### src/rtl/async_fifo_rd_ctrl.sv
// Read-side controller of an asynchronous FIFO: synchronizes the write pointer,
// derives empty/occupancy, and drives a one-word registered output stage.
`timescale 1ns/1ps
module async_fifo_rd_ctrl #(
    parameter int AW = 3,
    parameter int W  = 8
) (
    input  logic          clk,
    input  logic          resetn,
    input  logic [AW:0]   wr_ptr_gray,
    output logic [AW:0]   rd_ptr_gray,
    output logic [AW-1:0] mem_raddr,
    input  logic [W-1:0]  mem_rdata,
    output logic [W-1:0]  dout,
    output logic          dout_valid,
    input  logic          dout_ready,
    output logic          empty,
    output logic [AW:0]   rd_count,
    output logic          ptr_err
);

    // Handshake: a word moves out on a clk edge where dout_valid and dout_ready
    // are both high; dout_valid never drops and dout never changes while
    // dout_ready is low.

    typedef enum logic {
        IDLE = 1'b0,
        FULL = 1'b1
    } state_t;

    localparam logic [AW:0] DEPTH = (AW+1)'(1) << AW;

    state_t      state;
    state_t      state_next;
    logic [AW:0] wsync1;
    logic [AW:0] wsync2;
    logic [AW:0] wbin;
    logic [AW:0] rptr;
    logic [AW:0] rptr_next;
    logic        fetch;

    function automatic logic [AW:0] gray2bin(input logic [AW:0] g);
        logic [AW:0] b;
        b[AW] = g[AW];
        for (int i = AW - 1; i >= 0; i--) begin
            b[i] = b[i+1] ^ g[i];
        end
        return b;
    endfunction

    assign wbin      = gray2bin(wsync2);
    assign rptr_next = rptr + (AW+1)'(1);
    assign mem_raddr = rptr[AW-1:0];
    // Both operands are registers, so empty is glitch-free in this domain.
    assign empty     = (rd_ptr_gray == wsync2);
    assign rd_count  = wbin - rptr;
    assign fetch     = !empty && (!dout_valid || dout_ready);

    always_ff @(posedge clk or negedge resetn) begin
        if (!resetn) begin
            state <= IDLE;
        end else begin
            state <= state_next;
        end
    end

    always_comb begin
        state_next = state;
        case (state)
            IDLE: if (fetch) state_next = FULL;
            FULL: begin
                if (fetch) begin
                    state_next = FULL;
                end else if (dout_ready) begin
                    state_next = IDLE;
                end
            end
            default: state_next = IDLE;
        endcase
    end

    always_comb begin
        dout_valid = (state == FULL);
    end

    always_ff @(posedge clk or negedge resetn) begin
        if (!resetn) begin
            wsync1      <= '0;
            wsync2      <= '0;
            rptr        <= '0;
            rd_ptr_gray <= '0;
            dout        <= '0;
            ptr_err     <= 1'b0;
        end else begin
            wsync1  <= wr_ptr_gray;
            wsync2  <= wsync1;
            // More than DEPTH unread words means the pointers are corrupt.
            ptr_err <= ptr_err | (rd_count > DEPTH);
            if (fetch) begin
                dout        <= mem_rdata;
                rptr        <= rptr_next;
                rd_ptr_gray <= rptr_next ^ (rptr_next >> 1);
            end
        end
    end

endmodule

### config.mk
export PLATFORM = ihp-sg13g2
export DESIGN_NAME = async_fifo_rd_ctrl
export DESIGN_NICKNAME = d
export VERILOG_FILES = /design/src/rtl/async_fifo_rd_ctrl.sv
export SDC_FILE = /design/constraint.sdc
export NUM_CORES = 1
export LEC_CHECK = 0
export BUFFER_PORTS_ARGS = -buffer_cell sg13g2_buf_1
export CORE_ASPECT_RATIO = 1.25
export CORE_UTILIZATION = 33
export DETAILED_ROUTE_END_ITERATION = 12
export HOLD_SLACK_MARGIN = 0.1
export MAX_ROUTING_LAYER = Metal4
export SYNTH_ARGS = -nofsm -noshare
export SYNTH_HDL_FRONTEND = slang
export SYNTH_SLANG_ARGS = --single-unit
### constraint.sdc
create_clock -name clk -period 2.5 [get_ports clk]
set_clock_uncertainty 0.05 [all_clocks]
set_input_delay 0.25 -clock clk [delete_from_list [all_inputs] [get_ports clk]]
set_output_delay 0.25 -clock clk [all_outputs]
set_load 0.005 [all_outputs]
==> impl_metrics.ini, run 1 <==
[status]
status = finished, final reports clean

[routing]
routed_wl_um = 3790
drtPass1Iterations = 4
wl_metal3_um = 1620
wl_metal2_um = 2090
ant_nets = 0
via_per_inst = 5.53
wl_per_cell_um = 24.6
wl_metal4_um = 85
drt-initial-drc-count = 42
drcViolationCount = 0
via_count = 851

[synth]
yosys_warnings = 1
avgSynthCellArea_um2 = 21.1
synthCells = 102
ys_seq_elements = 25
ys_types = 23
synth_area_um2 = 2160
ys_seq_area_share_pct = 56.8
synth_nets = 117

[die]
nWellTaps = 0
rows = 23
ioPinCount = 37
dieArea_um2 = 13400
fp.dieW_um = 107
core_area_um2 = 6260
start_util_pct = 34.4
chipHeight_um = 125

[critical_path]
end_kind = primary output
worstPathArrival_ns = 1.49
worstReg2RegEnd = rptr[1]$_DFFE_PN0P_
worstReg2RegStart = rd_ptr_gray[3]$_DFFE_PN0P_
startpoint = wsync2[2]$_DFF_PN0_
cp-endpoint = rd_count[3]
r2r_cells = 7
path_class = reg2out
cp_max_fo = 5
cp.required_ns = 2.20
critPathLaunchType = flop
r2r_slack_ns = 1.05

[clock_tree]
clkSinkCount = 25
cts_setup_buffers = 0
htreeDepth = 2
insertion_delay_ns = 0.19
clkSlewWorstSetupHoldPaths_ns = 0.05
numCtsBuffers = 5
clockBufferDepth = 2
root_buffer = buf_4
cts_resized = 0
cts_tree = done

[sta]
finalHoldViolCount = 0
finalCritPeriodShare_pct = 71.8
drv_fanout = 0
clock.fmax_mhz = 557
hold_slack_ns = 0.148
fin_crit_ns = 1.79
grt_setup_unrepaired = false
max-slew-margin-rel_pct = 91.2
tns_ns = 0
maxSlewViolCount = 0
setup_viol = 0
tightest_slew_ns = 0.219

[layout]
layout.nets = 168
drive_gt1_share_pct = 4.55
syn2layout_area_growth_pct = 20.1
antenna_cells = 0

[placed_design]
place_congestion = 0.603
hpwl_um = 3030
portBuffers = 36

[pwr]
power_uw = 1350
p_leak_uw = 0.240
power_density_nw_per_um2 = 520
ir_drop_uv = 2290

[global_routing]
grt.overflow.total = 0
grt_use_total_pct = 5.63
antenna_found_initial = 0
grt_pass1_vias = 915
grt_max_degree = 9
grt_pass1_wl_um = 5880

[flow_run]
maxCapViolations = 0

[min_path]
holdCritPathClass = reg2reg
min_from = wsync1[3]$_DFF_PN0_
-- layer usage --
layer	up-vias	track usage, %	part of all wire [%]
Metal5	-	-	0
Metal3	17	6.24	43
Metal2	370	10.5	55
Metal1	464	-	-
Metal4	0	0	2.2
-- area by class of cell --
cell class	instances	area (um2)
inverter	2	10.9
clock inverter	3	16.3
multi-input combinational	70	873
clock buffer	5	72.6
fill	401	3670
timing repair buffer	49	392
sequential	25	1220
-- registers in the layout, indices dropped and copies added (netlist names) --
register and count:
rd_ptr_gray 4, dout_valid 1, wsync2 4, wsync1 4, ptr_err 1, dout 8
rptr 3
-- logic make-up after synthesis --
| family | after synthesis | synth area share [%] |
|---|---|---|
| buf+inv | 7 | 2.69 |
| flops | 25 | 56.8 |
| compound gates | 8 | 3.61 |
| xor+xnor | 17 | 11.4 |
| mux | 15 | 12.6 |
| simple gates | 30 | 12.8 |
-- how the worst min path moves through the flow --
stage	depth (start not counted)	end
3_3_place_gp	0	wsync2[3]$_DFF_PN0_
2_1_floorplan	0	wsync2[0]$_DFF_PN0_
5_1_grt	0	wsync2[3]$_DFF_PN0_
4_1_cts	0	wsync2[1]$_DFF_PN0_
3_5_place_dp	0	wsync2[3]$_DFF_PN0_
6_report	0	wsync2[3]$_DFF_PN0_
-- cells in the final DEF (no fill, tap or decap) --
cell           instances
and4_1                 1
and2_1                 3
nor2b_1                3
mux2_1                15
xnor2_1                9
or2_1                  1
inv_1                  5
nor2b_2                1
dfrbpq_1              25
buf_4                  5
dlygate4sd3_1          4
nand2b_1               3
a22oi_1                3
nor4_2                 1
a21oi_1                4
or3_1                  1
nor2_1                 6
o21ai_1                1
buf_1                 45
nand2_1                7
nand4_1                1
xor2_1                 8
nand3_1                2
-- synth_stat cells --
library cell,instances,share of area [%]
and2_1,3,1.3
o21ai_1,1,0.42
nor2b_1,3,1.3
or2_1,1,0.42
mux2_1,15,13
a22oi_1,3,1.5
buf_4,1,0.67
nor2_1,6,2.0
dfrbpq_1,25,57
a21oi_1,4,1.7
buf_1,2,0.67
and4_1,1,0.67
nand4_1,1,0.51
nand2b_1,3,1.3
or3_1,1,0.59
xor2_1,8,5.4
nor4_2,1,1.0
nand2_1,7,2.4
inv_1,2,0.51
nor2b_2,1,0.59
buf_2,2,0.84
nand3_1,2,0.84
xnor2_1,9,6.1
-- where the power goes --
part	switching, uW	internal (uW)
clock	86.3	77.5
combinational	206	242
sequential	64.2	671
total	356	990
-- through the flow --
| stage | utilization [%] | cell area, um2 | worst slack, ns | instances |
|---|---|---|---|---|
| after floorplan | - | 2160 | 1.16 | 102 |
| after global placement | 38.9 | 2430 | 1.03 | 142 |
| after detailed placement | 38.9 | 2430 | 0.945 | 142 |
| after CTS | 41.4 | 2590 | 0.718 | 154 |
| after global routing | 41.4 | 2590 | 0.599 | 154 |
| final | 41.4 | 2590 | 0.705 | 154 |
-- what timing repair did --
item	CTS	global route
endpoints found under the setup margin	0	0
hold endpoints to repair	4	0
hold buffers	4	0
-- critical path, cell delays in order, from the launching register on --
cell	delay, ns
dfrbpq_1	0.23
xor2_1	0.24
xnor2_1	0.25
a22oi_1	0.14
mux2_1	0.18
and2_1	0.10
xnor2_1	0.08
buf_1	0.08
No activity file was read; power rests on OpenSTA's default activity.
==> inputs of run 2 (changes only) <==
==> constraint.sdc (replaced) <==
create_clock -name clk -period 1.6 [get_ports clk]
set_clock_uncertainty 0.05 [all_clocks]
set_input_delay 0.16 -clock clk [delete_from_list [all_inputs] [get_ports clk]]
set_output_delay 0.16 -clock clk [all_outputs]
set_load 0.005 [all_outputs]
==> run 2 against run 1 <==
Compared with the run above: core utilization up 2.3 points; count of clock-buffer cells in the layout unchanged; setup slack worse by 0.60 ns; total power up 57%; routed wire length up 4.6%; flip-flop and latch count unchanged; sequential power up 58%; worst hold slack worse by 0.036 ns; cell count up 6.5%; via count up 5.8%; first-iteration DRC count down 14%; non-clock buffer count up 10; critical endpoint unchanged.
==> impl_metrics.ini, run 2 (synthesized netlist as in run 1, its figures left out) <==
[min_path]
min_from = mem_rdata[7]
hold_path_depth = 2
min_to = dout[7]$_DFFE_PN0P_
holdCritPathClass = in2reg

[placed_design]
portBuffers = 36
place_congestion = 0.606
placed_area_um2 = 2440
hpwl_um = 3120
post-place-ws_ns = 0.123

[sta]
fin_crit_ns = 1.49
finalHoldViolCount = 0
clock.fmax_mhz = 671
hold_slack_ns = 0.112
setup_viol = 0
tns_ns = 0
finalCritPeriodShare_pct = 93.2
tightest_slew_ns = 0.231
drv_fanout = 0
max-slew-margin-rel_pct = 90.8
grt_setup_unrepaired = false
layout_setup_ws_ns = 0.109
maxSlewViolCount = 0

[clock_tree]
clkSinkCount = 25
cts_tree = done
clkSlewWorstSetupHoldPaths_ns = 0.05
insertion_delay_ns = 0.19
clockBufferDepth = 2
root_buffer = buf_4
htreeDepth = 2
numCtsBuffers = 5

[critical_path]
r2r_slack_ns = 0.35
path_class = reg2out
end_kind = primary output
slowest_delay_ns = 0.22
path_buf_inv = 1
critPathLaunchType = flop
worstPathArrival_ns = 1.28
worstReg2RegStart = rd_ptr_gray[3]$_DFFE_PN0P_
crit_chain = xor2_1 > xnor2_1 > a22oi_1 > mux2_1 > and2_1 > xnor2_1 > buf_1
r2r_cells = 5
critPathTopFamily = XOR/XNOR gates
cp.required_ns = 1.39
worstReg2RegEnd = dout[7]$_DFFE_PN0P_
worst_path_most_repeated_cell = xnor2_1
cp_slowest_cell = dfrbpq_2
cp_max_fo = 4

[global_routing]
grt_pass1_vias = 954
grt_max_degree = 9
grt_pass1_wl_um = 6410
antenna_found_initial = 0
grt.overflow.total = 0
grt_use_total_pct = 6.01

[routing]
wl_per_cell_um = 24.2
drtPass1Iterations = 4
ant_nets = 0
routed_wl_um = 3970
via_count = 900
drt-initial-drc-count = 36
drcViolationCount = 0
via_per_inst = 5.49

[pwr]
ir_drop_uv = 4290
p_leak_uw = 0.237
power_density_nw_per_um2 = 775
power_uw = 2120

[die]
chipHeight_um = 125
core_area_um2 = 6260
start_util_pct = 34.4
rows = 23
nWellTaps = 0
ioPinCount = 37
dieArea_um2 = 13400
fp.dieW_um = 107

[layout]
ff_latch_area_um2 = 1230
multi_input_area_um2 = 873
final_cell_mix = buf_1 (47), dfrbpq_1 (23), mux2_1 (15)
stdcell_area_um2 = 2730
antenna_cells = 0
layout.nets = 178
drive_gt1_share_pct = 6.10
regMostFlops = dout
syn2layout_area_growth_pct = 26.7
largest_register_ffs = 8
final_common_cell = buf_1
fillers = 371

[flow_run]
maxCapViolations = 0

[status]
status = finished, final reports clean
## run 2: area by class of cell
cell class,count,share of cell area (%)
sequential,25,45.0
multi-input combinational,70,32.0
timing repair buffer,59,19.4
clock buffer,5,2.66
clock inverter,3,0.598
inverter,2,0.399
## run 2: report_power, final
part / internal [uW] / switching, uW / total, uW
registers: 1050 / 111 / 1160
clock network: 121 / 132 / 253
logic: 390 / 313 / 703
total: 1560 / 556 / 2120
## run 2: worst reg2reg max path, stage delays in order (launching register included)
cell and delay, ns:
dfrbpq_1 0.27, xor2_1 0.17, nor4_2 0.07, nor2b_1 0.11, buf_1 0.24, mux2_1 0.22
## run 2: layer usage
| metal | vias up | wire (um) | GRT usage, % |
|---|---|---|---|
| Metal2 | 395 | 2270 | 11.8 |
| Metal5 | - | 0 | - |
| Metal3 | 22 | 1590 | 6.24 |
| Metal4 | 0 | 104 | 0 |
| Metal1 | 483 | - | - |
## run 2: per-stage QoR
stage | utilization (%) | instances
2_1_floorplan | - | 102
3_3_place_gp | 38.9 | 142
3_5_place_dp | 38.9 | 142
4_1_cts | 42.9 | 161
5_1_grt | 43.6 | 164
6_report | 43.6 | 164
## run 2: how the worst max path moves through the flow
stage	startpoint	end	slack [ns]	cells after the start
2_1_floorplan	wsync2[2]$_DFF_PN0_	rd_count[3]	0.35	6
3_3_place_gp	wsync2[2]$_DFF_PN0_	rd_count[3]	0.21	7
3_5_place_dp	wsync2[2]$_DFF_PN0_	rd_count[3]	0.12	7
4_1_cts	wsync2[2]$_DFF_PN0_	rd_count[3]	0.07	7
5_1_grt	wsync2[2]$_DFF_PN0_	rd_count[3]	0.007	7
6_report	wsync2[2]$_DFF_PN0_	rd_count[3]	0.11	7
## run 2: repair_timing
item,in CTS,in global routing
pin swaps,2,3
hold buffers,9,2
resized for setup,0,2
setup buffers,2,1
cloned,0,0
endpoints found under the setup margin,1,1
endpoints found under the hold margin,9,2
==> inputs of run 3 (changes only) <==
--- a/config.mk
+++ b/config.mk
@@ -5,6 +5,7 @@
 export SDC_FILE = /design/constraint.sdc
 export NUM_CORES = 1
 export LEC_CHECK = 0
+export ABC_AREA = 1
 export BUFFER_PORTS_ARGS = -buffer_cell sg13g2_buf_1
 export CORE_ASPECT_RATIO = 1.25
 export CORE_UTILIZATION = 33
==> run 3 against run 2 <==
Compared with the run above: cell count grew 0.61%; flip-flop and latch count did not move; maximum frequency fell by 1.2%; largest cell class unchanged; die area shrank 3.8%; worst hold slack got worse by 0.0046 ns; setup slack lost 0.018 ns.
==> impl_metrics.ini, run 3 <==
[placed_design]
hpwl_um = 2740
place_congestion = 0.692
portBuffers = 36

[sta]
tns_ns = 0
fin_crit_ns = 1.51
tightest_slew_ns = 0.207
finalHoldViolCount = 0
drv_fanout = 0
maxSlewViolCount = 0
hold_slack_ns = 0.108
setup_viol = 0
clock.fmax_mhz = 663
max-slew-margin-rel_pct = 91.8
finalCritPeriodShare_pct = 94.3
grt_setup_unrepaired = true

[synth]
ys_top_cells_by_area = dfrbpq_1 (60%), mux2_1 (7.1%), nand2_1 (5.0%)
synth_flop_cell = dfrbpq_1
ys_types = 20
yosys_warnings = 1
synth_most_common_cell = dfrbpq_1
synthCells = 102
synth_top_area_share_pct = 60.1
yosysTopAreaCell = dfrbpq_1
synthTopCellsByCount = dfrbpq_1 (25), nand2_1 (14), nand2_2 (9)
synth_nets = 117
synth_area_um2 = 2040
avgSynthCellArea_um2 = 20.0
ys_seq_elements = 25
ys_seq_area_share_pct = 60.1

[clock_tree]
numCtsBuffers = 5
root_buffer = buf_4
insertion_delay_ns = 0.19
htreeDepth = 2
clkSinkCount = 25
clkSlewWorstSetupHoldPaths_ns = 0.04
cts_tree = done
clockBufferDepth = 2

[critical_path]
cp_slowest_cell = dfrbpq_2
cp.required_ns = 1.39
path_class = reg2out
worst_path_most_repeated_cell = nand2_2
worstReg2RegStart = wsync2[3]$_DFF_PN0_
end_kind = primary output
r2r_cells = 8
critPathTopFamily = simple AND/OR/NAND/NOR gates
critPathLaunchType = flop
crit_chain = inv_4 > nand2_2 > nand3_1 > nand2_2 > nand2_2 > and2_2 > nand2_2 > nand2_2 > nand2_2 > nand3_1 > and2_1 > buf_2
worstReg2RegEnd = dout[1]$_DFFE_PN0P_
r2r_slack_ns = 0.27
slowest_delay_ns = 0.21
worstPathArrival_ns = 1.30
cp_max_fo = 3
path_buf_inv = 2

[die]
chipHeight_um = 123
rows = 22
nWellTaps = 0
fp.dieW_um = 105
ioPinCount = 37
dieArea_um2 = 12900
start_util_pct = 35.2
core_area_um2 = 5790

[global_routing]
grt_max_degree = 9
antenna_found_initial = 0
grt_use_total_pct = 5.75
grt.overflow.total = 0
grt_pass1_vias = 938
grt_pass1_wl_um = 5920

[layout]
final_cell_mix = buf_1 (46), dfrbpq_1 (23), nand2_1 (12)
antenna_cells = 0
largest_register_ffs = 8
syn2layout_area_growth_pct = 28.7
final_common_cell = buf_1
layout.nets = 179
regMostFlops = dout
drive_gt1_share_pct = 15.8

[min_path]
holdCritPathClass = in2reg
hold_path_depth = 2
min_to = dout[3]$_DFFE_PN0P_
min_from = mem_rdata[3]

[routing]
drtPass1Iterations = 4
routed_wl_um = 3540
wl_per_cell_um = 21.5
ant_nets = 0
via_count = 842
drt-initial-drc-count = 34
drcViolationCount = 0
via_per_inst = 5.10

[status]
status = finished, final reports clean

[pwr]
ir_drop_uv = 10400
p_leak_uw = 0.214
power_density_nw_per_um2 = 757

[flow_run]
maxCapViolations = 0
[run 3: stage by stage]
step | std cells | total power, uW | util [%] | cell area (um2) | setup slack [ns]
CTS | 158 | 1980 | 44.0 | 2550 | 0.0225
global placement | 141 | 1700 | 40.1 | 2320 | 0.251
detailed placement | 141 | 1720 | 40.1 | 2320 | 0.196
global route | 165 | 2110 | 45.3 | 2620 | -0.0265
finish | 165 | 1980 | 45.3 | 2620 | 0.0907
floorplan | 102 | 1490 | - | 2040 | 0.415
[run 3: what timing repair did]
action	in CTS	in global routing
setup buffers	1	6
endpoints found under the hold margin	8	1
hold buffers	8	1
setup endpoints to repair	1	1
resized for setup	0	6
pin swaps	0	7
[run 3: layout make-up]
class                           instances  area, um2
Fill cell                             341       3170
Sequential cell                        25       1230
Multi-Input combinational cell         67        749
Timing Repair Buffer                   57        499
Clock buffer                            5       72.6
Inverter                                8       56.2
Clock inverter                          3       16.3
[run 3: cell families after synthesis]
group                     after synthesis  synth area share (%)
AOI/OAI and AO/OA                       6                  2.85
muxes                                   8                  7.12
and+or+nand+nor                        42                  18.5
DFF                                    25                  60.1
xor gates and xnor gates               11                  7.84
buffers and inverters                  10                  3.56
[run 3: routing by layer]
metal	part of all wire [%]	GRT usage (%)	wire length, um	vias up
Metal1	-	-	-	473
Metal2	51	9.72	1820	363
Metal3	48	7.17	1700	6
Metal4	0.73	0	26	0
Metal5	0	-	0	-
[run 3: report_power, final]
part,internal (uW),switching (uW)
Sequential,1040,96.7
Combinational,309,287
Clock,121,126
[run 3: worst reg2reg max path: cells and delay by family, from the launching register on]
family	cells	stage delay, ns
xor gates and xnor gates	1	0.11
buffers and inverters	3	0.33
DFF	1	0.21
muxes	1	0.20
and+or+nand+nor	3	0.32
[run 3: worst max path at each step]
stage,end,cells after the start,startpoint
floorplan,rd_count[3],12,wsync2[3]$_DFF_PN0_
global placement,rd_count[3],11,wsync2[3]$_DFF_PN0_
detailed placement,rd_count[3],11,wsync2[3]$_DFF_PN0_
CTS,rd_count[3],12,wsync2[3]$_DFF_PN0_
global route,rd_count[3],11,wsync2[3]$_DFF_PN0_
finish,rd_count[3],12,wsync2[3]$_DFF_PN0_
